## config.mk

```make
export PLATFORM = ihp-sg13g2
export DESIGN_NAME = adder_stream_driver
export DESIGN_NICKNAME = d
export VERILOG_FILES = /design/src/rtl/adder_stream_driver.sv
export SDC_FILE = /design/constraint.sdc
export NUM_CORES = 1
export LEC_CHECK = 0
export ABC_AREA = 1
export BUFFER_PORTS_ARGS = -buffer_cell sg13g2_buf_2
export CORE_ASPECT_RATIO = 0.75
export CORE_MARGIN = 20
export CORE_UTILIZATION = 58
export DETAILED_ROUTE_END_ITERATION = 10
export GPL_TIMING_DRIVEN = 0
export PLACE_DENSITY = 0.83
export SLEW_MARGIN = 20
export SYNTH_ARGS = -nofsm -noshare
export SYNTH_HDL_FRONTEND = slang
export SYNTH_SLANG_ARGS = --single-unit
```

## constraint.sdc

```tcl
create_clock -name clk -period 1.3 [get_ports clk]
set_input_delay 0.26 -clock clk [delete_from_list [all_inputs] [get_ports clk]]
set_output_delay 0.26 -clock clk [all_outputs]
set_load 0.02 [all_outputs]
```

## src/rtl/adder_stream_driver.sv

```systemverilog
// rtl/adder_stream_driver.sv - operand stream to adder driver with in-order result capture and checking
module adder_stream_driver #(
    parameter int RESULT_LATENCY = 1,
    parameter int FIFO_DEPTH     = 4
) (
    input  logic       clk,
    input  logic       reset,
    input  logic       in_valid,
    output logic       in_ready,
    input  logic [3:0] in_a,
    input  logic [3:0] in_b,
    output logic [3:0] a,
    output logic [3:0] b,
    output logic       valid,
    input  logic [6:0] c,
    output logic       res_valid,
    input  logic       res_ready,
    output logic [6:0] res_data,
    output logic       res_mismatch,
    output logic [7:0] err_count
);

    localparam int PW     = $clog2(FIFO_DEPTH);
    localparam int CW     = PW + 1;
    localparam int PIPE_W = RESULT_LATENCY * 7;

    logic                               accept;
    logic                               pop;
    logic                               push;
    logic                               cap_mismatch;
    logic [4:0]                         sum5;
    logic [6:0]                         ref_sum;
    logic [6:0]                         aligned_ref;
    logic [7:0]                         head;

    logic [3:0]                         a_q;
    logic [3:0]                         b_q;
    logic                               valid_q;
    logic [6:0]                         ref_q;

    logic [RESULT_LATENCY-1:0]          tag_q;
    logic [RESULT_LATENCY-1:0][6:0]     ref_pipe_q;

    logic [CW-1:0]                      credits_q;
    logic [CW-1:0]                      credits_d;
    logic [CW-1:0]                      count_q;
    logic [CW-1:0]                      count_d;
    logic [PW-1:0]                      wr_ptr_q;
    logic [PW-1:0]                      wr_ptr_d;
    logic [PW-1:0]                      rd_ptr_q;
    logic [PW-1:0]                      rd_ptr_d;
    logic [7:0]                         err_q;
    logic [7:0]                         err_d;

    // Each entry holds {mismatch, captured c}.
    logic [7:0]                         mem_q [FIFO_DEPTH];

    // Credits count free FIFO slots not yet claimed by an in-flight operation,
    // so any operation that gets issued is guaranteed a slot when its result lands.
    assign in_ready = (credits_q != '0) && reset;
    assign accept   = in_valid && in_ready;
    assign pop      = res_valid && res_ready;

    assign sum5     = {1'b0, in_a} + {1'b0, in_b};
    assign ref_sum  = {2'b00, sum5};

    // The oldest pipeline stage lines up with the cycle in which c carries that operation's sum.
    assign push         = tag_q[RESULT_LATENCY-1];
    assign aligned_ref  = ref_pipe_q[RESULT_LATENCY-1];
    assign cap_mismatch = (c != aligned_ref);

    assign head         = mem_q[rd_ptr_q];
    assign res_valid    = (count_q != '0);
    assign res_data     = res_valid ? head[6:0] : 7'd0;
    assign res_mismatch = res_valid ? head[7] : 1'b0;

    assign a         = a_q;
    assign b         = b_q;
    assign valid     = valid_q;
    assign err_count = err_q;

    // Next-state for credits, FIFO occupancy/pointers and the saturating error counter.
    always_comb begin
        credits_d = credits_q;
        count_d   = count_q;
        wr_ptr_d  = wr_ptr_q;
        rd_ptr_d  = rd_ptr_q;
        err_d     = err_q;

        if (accept && !pop) begin
            credits_d = credits_q - CW'(1);
        end else if (!accept && pop) begin
            credits_d = credits_q + CW'(1);
        end

        if (push && !pop) begin
            count_d = count_q + CW'(1);
        end else if (!push && pop) begin
            count_d = count_q - CW'(1);
        end

        if (push) begin
            wr_ptr_d = wr_ptr_q + PW'(1);
        end
        if (pop) begin
            rd_ptr_d = rd_ptr_q + PW'(1);
        end

        if (push && cap_mismatch && (err_q != 8'hFF)) begin
            err_d = err_q + 8'd1;
        end
    end

    // Issue stage: drive the adder for exactly one cycle per accepted operand pair.
    always_ff @(posedge clk) begin
        if (!reset) begin
            a_q     <= 4'd0;
            b_q     <= 4'd0;
            valid_q <= 1'b0;
            ref_q   <= 7'd0;
        end else begin
            valid_q <= accept;
            if (accept) begin
                a_q   <= in_a;
                b_q   <= in_b;
                ref_q <= ref_sum;
            end
        end
    end

    // Tracking pipeline: tag and reference sum follow each issued operation toward its c.
    always_ff @(posedge clk) begin
        if (!reset) begin
            tag_q      <= '0;
            ref_pipe_q <= '0;
        end else begin
            tag_q      <= RESULT_LATENCY'({tag_q, valid_q});
            ref_pipe_q <= PIPE_W'({ref_pipe_q, ref_q});
        end
    end

    // Counters and pointers; a reset drops everything in flight or buffered.
    always_ff @(posedge clk) begin
        if (!reset) begin
            credits_q <= CW'(FIFO_DEPTH);
            count_q   <= '0;
            wr_ptr_q  <= '0;
            rd_ptr_q  <= '0;
            err_q     <= 8'd0;
        end else begin
            credits_q <= credits_d;
            count_q   <= count_d;
            wr_ptr_q  <= wr_ptr_d;
            rd_ptr_q  <= rd_ptr_d;
            err_q     <= err_d;
        end
    end

    // Result storage; contents need no reset because outputs are masked by res_valid.
    always_ff @(posedge clk) begin
        if (reset && push) begin
            mem_q[wr_ptr_q] <= {cap_mismatch, c};
        end
    end

endmodule

```

==> metrics, run 1 <==
outcome=finished with violations; violated checks=fanout limit, setup timing; final total power=approximately 6600 µW; Synth Warn #=1; core footprint=0.0106 mm²; proportion of synthesized area in mux cells=0%; CP max FO=4; Metal2 Wirelength=between 6000 and 7000 µm; clock transition at the registers of the reported paths=0.03 ns; Slew @ Worst Pin=about 0.25 ns; setup violators final=8; largest net degree at the start of global routing=17; crit start category=register; most frequent cells in the layout=tiehi, nand2_1, dfrbpq_1, inv_1, o21ai_1; synthesis-to-layout area growth=26.7%; Worst Hold Launch=in_b[0]; wire length per cell=20.9 µm; Setup crit end kind=output port; TNS Setup=-0.295 ns; hold path endpoint=b[0]$_SDFFE_PN0P_; R2R Setup Slk=between 0.1 and 0.15 ns; Post-synth top flop=dfrbpq_1; Synth Instances=424; Port-buffer cells=45; Clock power frac=23.6%; HP Class=in -> reg; Final Hold Fails=0; Well-Tap Cells=0; die area=about 0.021 mm²; CTS tree=built; first-pass GRT wire length=19,700 µm; io pins=46; Pre-antenna DRT Iters=4; number of global-route vias before repair=3,243; antenna violations before repair=0; RR Startpoint=credits_q[0]$_SDFFE_PN0P_; area share of and/or/nand/nor cells after synthesis=20.2%; Initial Util=between 60% and 70%; Synth Area per Inst=approximately 15 µm²; post-synthesis register bit count=72; drt total wl=12,200 µm; Worst EP arrival=1.09 ns; Crit Path Class=reg -> out; share of layout cells above drive strength 1=19.4%; cts hold-fix bufs=0; Antenna Nets Post-Route=0; gr ovfl total=0; clk buf depth=2; Die Height=between 100 and 150 µm; Post-Syn Area=0.00647 mm²; all-layer global routing usage=8.00%; minimum clock period after layout=1.35 ns; # diodes=0; Final Max Tran Viols=0; Unique masters post-synth=26; routed vias/inst=between 5 and 6; Final GP Congestion=0.484; Residual DRC=0; WHS Path Cells=3; cell row count=23; LEAKAGE=around 0.20 µW; Worst Path Required=1.04 ns; largest family of logic cells by synthesized area=simple AND/OR/NAND/NOR gates; DR top layer=Metal5; final net count=roughly 600; sw frac=23.9%; DR iter-0 viols=152; Clk Latency, worst-skew pair=0.33 ns; CTS Sinks=72; max-fanout violation count=1; setup skew after layout=0.00442 ns; commonest non-fill, non-tap cell in the layout=tiehi; sequential area share after synthesis=a little over half; Pint=5010 µW; XOR/XNOR share of the synthesized area=3.14%; vias=3,086; CTS H-tree lvls=4; Reg2Reg Depth=8; routed wl Metal4=280 µm; RSZ-0062 raised after global routing=true; Flop pwr share=53.9%; DR WL Metal3=5180 µm; period utilisation layout=104%; reg2reg end=a[1]$_SDFFE_PN0P_; Die Wd=162 µm; setup ws final=-0.0478 ns; hpwl dp=9260 µm; NetSw=1570 µW; number of CTS-inserted buffers=17; compound-cell area share of the yosys netlist=between 10 and 15%; combinational share of power=22.5%; Power Dens Cells=803 mW/mm²; max_cap viols=0; Max VDD drop=17.1 mV; Root Driver=buf_4; Fmax=742 MHz; Max-Slew Margin vs Limit=approximately nine tenths
layer usage:
layer / global-route usage (%) / up-vias
Metal1: - / 1659
Metal3: 12.6 / 55
Metal5: 0 / -
Metal2: 20.2 / 1370
Metal4: 0 / 2
repair_timing:
item / 4_1_cts / 5_1_grt
pin swaps: 10 / 4
setup buffers: 4 / 2
resized for setup: 30 / 4
setup endpoints to repair: 13 / 20
power groups by stage:
| stage | Sequential [µW] | Combinational, µW | Clock [µW] |
|---|---|---|---|
| finish | 3550 | 1480 | 1550 |
| global placement | 3560 | 1140 | 0 |
| floorplan | 3560 | 777 | 0 |
| CTS | 3540 | 1460 | 1580 |
| detailed placement | 3570 | 1200 | 0 |
| global route | 3570 | 1630 | 1640 |
kinds of logic (layout without fill, tap and decap cells):
group	Yosys count	in the layout
other	1	72
AOI/OAI and AO/OA	102	102
xor gates and xnor gates	14	14
DFF	72	72
buffers and inverters	79	167
and+or+nand+nor	156	156
flip-flops by register name, summed over array words and instances, names as in the netlist, named ones only:
signal and count:
a 4, aligned_ref 5, b 4, count_q 3
credits_q 3, err_count 8, mem_q 32, push 1
rd_ptr_q 2, ref_q 5, valid 1, wr_ptr_q 2
metrics by stage:
stage / utilization [%] / instances / setup slack [ns] / area [µm²] / hold WS (ns)
5_1_grt: 77.6 / 583 / -0.138 / 8200 / 0.109
4_1_cts: 77.3 / 581 / -0.0781 / 8160 / 0.105
6_report: 77.6 / 583 / -0.0478 / 8200 / 0.125
3_3_place_gp: 70.0 / 540 / 0.0150 / 7390 / 0.254
2_1_floorplan: - / 495 / 0.246 / 6990 / 0.245
3_5_place_dp: 70.9 / 553 / -0.147 / 7490 / 0.264
worst max path at each step:
stage,start,endpoint,slack (ns),depth (start not counted)
floorplan,reset,credits_q[0]$_SDFFE_PN0P_,0.25,7
finish,register,res_data[0],-0.05,7
CTS,register,res_data[3],-0.08,8
global placement,c[1],err_count[5]$_SDFFE_PN0P_,0.02,9
global route,register,res_data[4],-0.14,7
detailed placement,reset,a[1]$_SDFFE_PN0P_,-0.15,9
cell type report:
type | instances | area (µm²)
flip-flops and latches | 72 | 3530
multi-input cells | 272 | 2470
fillers | 458 | 2360
repair buffers | 64 | 664
tie cells | 72 | 523
clock buffers | 17 | 392
inverters | 64 | 379
plain buffers | 14 | 194
clock inverters | 8 | 43.5
critical path, stage by stage, from the launching register on:
cell and delay, ns:
dfrbpq_2 0.19, buf_8 0.08, inv_8 0.03, buf_16 0.07, buf_1 0.08, o21ai_1 0.10, a21oi_1 0.09, buf_2 0.11
synthesized netlist by cell type, types with 3 or more instances:
| cell type | number | share of area, % |
|---|---|---|
| inv_2 | 3 | 0.34 |
| nand4_1 | 4 | 0.67 |
| nand3_1 | 22 | 3.1 |
| nor3_2 | 3 | 0.76 |
| nor2b_1 | 3 | 0.42 |
| buf_2 | 6 | 0.84 |
| dfrbpq_1 | 72 | 55 |
| nor2_1 | 28 | 3.1 |
| inv_1 | 60 | 5.0 |
| nor2_2 | 8 | 1.3 |
| a21oi_1 | 46 | 6.4 |
| xor2_1 | 7 | 1.6 |
| buf_1 | 7 | 0.79 |
| nand2_1 | 70 | 7.9 |
| nand2_2 | 7 | 1.2 |
| nor3_1 | 6 | 0.84 |
| o21ai_1 | 53 | 7.4 |
| xnor2_1 | 7 | 1.6 |
Note: power is estimated with default switching activity, not from simulation.
==> inputs of run 2 (changes only) <==
- MAX_ROUTING_LAYER: unset -> Metal4
==> run 2 against run 1 <==
The run still ends with fanout limit, setup timing unresolved. Clock-buffer cell count stayed put. Clock skew hardly changed. Cell area stayed put. Highest routed layer is now Metal4. Die area stayed put. Combinational power hardly changed. Power is 0.12% higher. First-iteration DRC count is 13% higher. Largest power group unchanged. Critical endpoint unchanged. Non-clock buffer count stayed put. Clock power hardly changed. Register-to-register slack hardly changed. Global-route usage is 3.1 points higher. Maximum frequency is 1.4% lower.
==> metrics, run 2 (synthesis gave the netlist of run 1 again) <==
CTS H-tree lvls=4; minimum clock period after layout=1.37 ns; Clock power frac=approximately a quarter; Fmax=731 MHz; core footprint=0.0106 mm²; cts hold-fix bufs=0; sw frac=24.0%; gr ovfl total=0; number of CTS-inserted buffers=17; Pre-antenna DRT Iters=4; Initial Util=61.3%; crit start category=register; number of global-route vias before repair=3,264; DR iter-0 viols=172; Die Wd=162 µm; routed vias/inst=5.36; io pins=46; most frequent cells in the layout=tiehi, nand2_1, dfrbpq_1, inv_1, o21ai_1; LEAKAGE=0.200 µW; synthesis-to-layout area growth=26.7%; Max VDD drop=around 17 mV; Final GP Congestion=approximately 0.60; # diodes=0; fin area=0.00820 mm²; routed wl Metal4=281 µm; commonest non-fill, non-tap cell in the layout=tiehi; Final Hold Fails=0; Port-buffer cells=45; Slew @ Worst Pin=around 0.25 ns; Die Height=between 100 and 150 µm; all-layer global routing usage=11.1%; clk buf depth=2; Worst EP arrival=approximately 1.1 ns; clock transition at the registers of the reported paths=0.03 ns; antenna violations before repair=0; setup violators final=8; Reg with most FFs=mem_q; die area=between 0.02 and 0.025 mm²; max-fanout violation count=1; vias=between 3,000 and 4,000; outcome=finished with violations; Worst Path Required=1.04 ns; share of layout cells above drive strength 1=19.4%; Final Max Tran Viols=0; violated checks=fanout limit, setup timing; Metal2 Wirelength=6720 µm; Pint=5010 µW; Crit Path Class=reg -> out; Max-Slew Margin vs Limit=roughly 90%; period utilisation layout=105%; combinational share of power=22.6%; Root Driver=buf_4; CP max FO=4; RSZ-0062 raised after global routing=true; setup skew after layout=between 0.004 and 0.005 ns; CTS tree=built; Setup crit end kind=output port; Area after DPL=0.00749 mm²; Residual DRC=0; wire length per cell=21.0 µm; Flop pwr share=53.8%; TNS Setup=-0.354 ns; Power Dens Cells=804 mW/mm²; drt total wl=12,200 µm; HP Class=in -> reg; NetSw=1580 µW; Clk Latency, worst-skew pair=0.33 ns; Antenna Nets Post-Route=0; setup ws final=-0.0672 ns; first-pass GRT wire length=between 15,000 and 20,000 µm; CTS Sinks=72; max_cap viols=0; cell row count=23; R2R Setup Slk=0.12 ns; hpwl dp=between 9000 and 10,000 µm; max reg flops=32; final net count=596; Well-Tap Cells=0; largest net degree at the start of global routing=17; DR WL Metal3=around 5200 µm
-- run 2: cell counts in the layout (fill, tap and decap cells not counted) --
No cell type changed its count.
-- run 2: layer usage --
layer,global-route usage (%),vias to the layer above,share of wire [%]
Metal1,-,1657,-
Metal2,20.3,1401,55
Metal3,12.5,65,43
Metal4,0,0,2.3
Metal5,-,-,0
-- run 2: critical path, stage by stage, from the launching register on --
cell      delay, ns
dfrbpq_2       0.19
buf_8          0.08
inv_8          0.03
buf_16         0.07
buf_1          0.08
o21ai_1        0.11
a21oi_1        0.09
buf_2          0.11
-- run 2: final cells by class --
class / count / area [µm²]
timing repair buffer: 64 / 664
inverter: 64 / 379
tie: 72 / 523
fill: 458 / 2360
buffer: 14 / 194
clock inverter: 8 / 43.5
multi-input combinational: 272 / 2470
clock buffer: 17 / 392
sequential: 72 / 3530
-- run 2: what timing repair did --
item                       in CTS  in global routing
pin swaps                      10                  4
resized for setup              30                  4
setup endpoints to repair      13                 20
setup buffers                   4                  2
gates cloned                    0                  0
-- run 2: power by group through the flow --
stage               logic (µW)  registers (µW)  clock network (µW)
finish                    1490            3550                1550
CTS                       1460            3540                1580
floorplan                  777            3560                   0
global route              1630            3570                1650
global placement          1140            3560                   0
detailed placement        1200            3570                   0
-- run 2: path summary, 6_finish.rpt --
check | from | end | depth (start not counted)
worst max-delay path | register | res_data[0] | 7
worst max register to register | credits_q[0]$_SDFFE_PN0P_ | a[1]$_SDFFE_PN0P_ | 8
worst min-delay path | c[6] | mem_q[1][6]$_DFFE_PP_ | 3
worst min register to register | valid$_SDFF_PN0_ | push$_SDFF_PN0_ | 2
-- run 2: metrics by stage --
step / hold WS, ns / utilization, % / setup WS, ns / total power [µW] / std cells
floorplan: 0.245 / - / 0.246 / 4340 / 495
global placement: 0.254 / 70.0 / 0.0150 / 4700 / 540
detailed placement: 0.264 / 70.9 / -0.147 / 4770 / 553
CTS: 0.105 / 77.3 / -0.0781 / 6580 / 581
global route: 0.109 / 77.6 / -0.138 / 6840 / 583
finish: 0.121 / 77.6 / -0.0672 / 6590 / 583
==> inputs of run 3 (changes only) <==
- CORE_MARGIN: 20 -> 22
- PLACE_DENSITY: 0.83 -> 0.82
==> run 3 against run 2 <==
The flow still finishes with violations (fanout limit, setup timing). Clock skew is 0.00071 ns lower. Sequential share of layout area is 0.22 points lower. Clock power hardly changed. Critical path depth stayed put. Combinational power is 4% higher. Sequential power hardly changed. Utilization is 2.9 points lower. Via count is 1.4% higher.
==> metrics, run 3 (synthesis gave the netlist of run 1 again) <==
outcome=finished with violations; violated checks=fanout limit, setup timing; Slew @ Worst Pin=around 0.33 ns; period utilisation layout=106%; Setup crit end kind=output port; CTS H-tree lvls=4; LEAKAGE=0.226 µW; RR Startpoint=credits_q[0]$_SDFFE_PN0P_; cts hold-fix bufs=0; Fmax=725 MHz; cell-by-cell trace of the critical path=buf_8 -> buf_16 -> buf_16 -> a21oi_1 -> o21ai_1 -> a21oi_1 -> buf_2; WP buf/inv=4; Final GP Congestion=0.606; Final Max Tran Viols=0; sw frac=24.1%; number of global-route vias before repair=between 3,000 and 4,000; Reg2Reg Depth=9; setup violators final=8; setup skew after layout=between 0.003 and 0.004 ns; all-layer global routing usage=roughly 11%; global routing's busiest layer=Metal2; largest net degree at the start of global routing=17; CTS Sinks=approximately 70; Final Hold Fails=0; Root Driver=buf_4; clock transition at the registers of the reported paths=about 0.030 ns; Residual DRC=0; crit start category=register; number of CTS-inserted buffers=17; routed vias/inst=~5.4; antenna violations before repair=0; Max-Slew Margin vs Limit=86.9%; Port-buffer cells=45; max_cap viols=0; Worst Path Required=around 1.0 ns; Reg with most FFs=mem_q; Initial Util=between 50% and 60%; setup ws final=-0.0795 ns; Crit path depth=7; max reg flops=32; Fillers=~500; Crit Path Class=reg -> out; CTS tree=built; first-pass GRT wire length=slightly above 20,000 µm; drt total wl=around 13,000 µm; final total power=6660 µW; R2R Setup Slk=0.10 ns; Multi-input gate area=0.00249 mm²; Max VDD drop=15.8 mV; NetSw=1610 µW; end of the critical path=res_data[4]; minimum clock period after layout=1.38 ns; most frequent cells in the layout=tiehi, dfrbpq_1, nand2_1, inv_1, o21ai_1; Pint=approximately 5000 µW; Clock power frac=23.4%; FF/Latch Area=about 0.0035 mm²; reg2reg end=ref_q[3]$_SDFFE_PN0P_; io pins=46; RSZ-0062 raised after global routing=true; hpwl dp=9470 µm; Flop pwr share=53.3%; HP Class=in -> reg; Final Core Density=74.7%; max incr delay on CP=between 0.15 and 0.2 ns; vias=between 3,000 and 4,000; share of layout cells above drive strength 1=19.9%; Power Dens Cells=808 mW/mm²; cell row count=24; GR Util Metal4=0.357%; Die Height=135 µm; Pre-antenna DRT Iters=4; GR Util Metal2=21.9%; TNS Setup=-0.395 ns; CP max FO=8; top cell family by delay on the critical path=buffers and inverters; Clk Latency, worst-skew pair=0.34 ns; commonest non-fill, non-tap cell in the layout=tiehi; pre-CTS setup slack=-0.130 ns; Die Wd=between 150 and 200 µm; gr ovfl total=0; slowest CP cell=dfrbpq_1; synthesis-to-layout area growth=27.3%; # diodes=0; clk buf depth=2; final net count=slightly below 600; Worst EP arrival=about 1.1 ns; Antenna Nets Post-Route=0; max-fanout violation count=1; Well-Tap Cells=0; DR iter-0 viols=~180; Metal3 Use GR=11.4%; core footprint=0.0110 mm²; wire length per cell=22.1 µm; combinational share of power=23.3%; die area=around 0.022 mm²
## run 3: worst register-to-register path: cells and delay by family, from the launching register on
kind                   cells  stage delay (ns)
buffers and inverters      4             0.49
and+or+nand+nor            4             0.29
DFF                        1             0.20
AOI/OAI and AO/OA          1             0.10
## run 3: how the worst min path moves through the flow
stage	start	end	slack (ns)	cells after the start
4_1_cts	c[2]	mem_q[1][2]$_DFFE_PP_	0.1	3
3_3_place_gp	ref_q[3]$_SDFFE_PN0P_	aligned_ref[3]$_SDFF_PN0_	0.25	2
3_5_place_dp	ref_q[3]$_SDFFE_PN0P_	aligned_ref[3]$_SDFF_PN0_	0.26	2
6_report	c[2]	mem_q[1][2]$_DFFE_PP_	0.11	3
2_1_floorplan	ref_q[3]$_SDFFE_PN0P_	aligned_ref[3]$_SDFF_PN0_	0.25	2
5_1_grt	c[2]	mem_q[1][2]$_DFFE_PP_	0.1	3
## run 3: per-layer routing
layer,part of all wire [%],up-vias,wire (µm)
Metal3,40,102,5100
Metal5,0,-,0
Metal4,4.4,0,569
Metal1,-,1653,-
Metal2,56,1413,7220
## run 3: area by class of cell
| type | instances | area share [%] |
|---|---|---|
| Inverter | 64 | 4.61 |
| Clock buffer | 17 | 4.76 |
| Timing Repair Buffer | 63 | 8.02 |
| Multi-Input combinational cell | 272 | 30.3 |
| Tie cell | 72 | 6.35 |
| Sequential cell | 72 | 42.9 |
| Buffer | 14 | 2.62 |
| Clock inverter | 8 | 0.529 |
## run 3: power by group through the flow
stage / clock [µW] / combinational, µW / sequential, µW
after CTS: 1590 / 1490 / 3550
after floorplan: 0 / 777 / 3560
after detailed placement: 0 / 1220 / 3570
after global placement: 0 / 1140 / 3560
final: 1560 / 1550 / 3550
after global routing: 1670 / 1690 / 3570
## run 3: through the flow
step	area (µm²)	instances	hold WS, ns
2_1_floorplan	6990	495	0.245
3_3_place_gp	7390	540	0.252
3_5_place_dp	7490	553	0.257
4_1_cts	8180	582	0.0951
5_1_grt	8230	582	0.0954
6_report	8230	582	0.108
## run 3: what timing repair did
item | 4_1_cts | 5_1_grt
endpoints found under the setup margin | 14 | 16
resized for setup | 28 | 11
hold endpoints to repair | 0 | 0
pin swaps | 7 | 3
setup buffers | 5 | 0
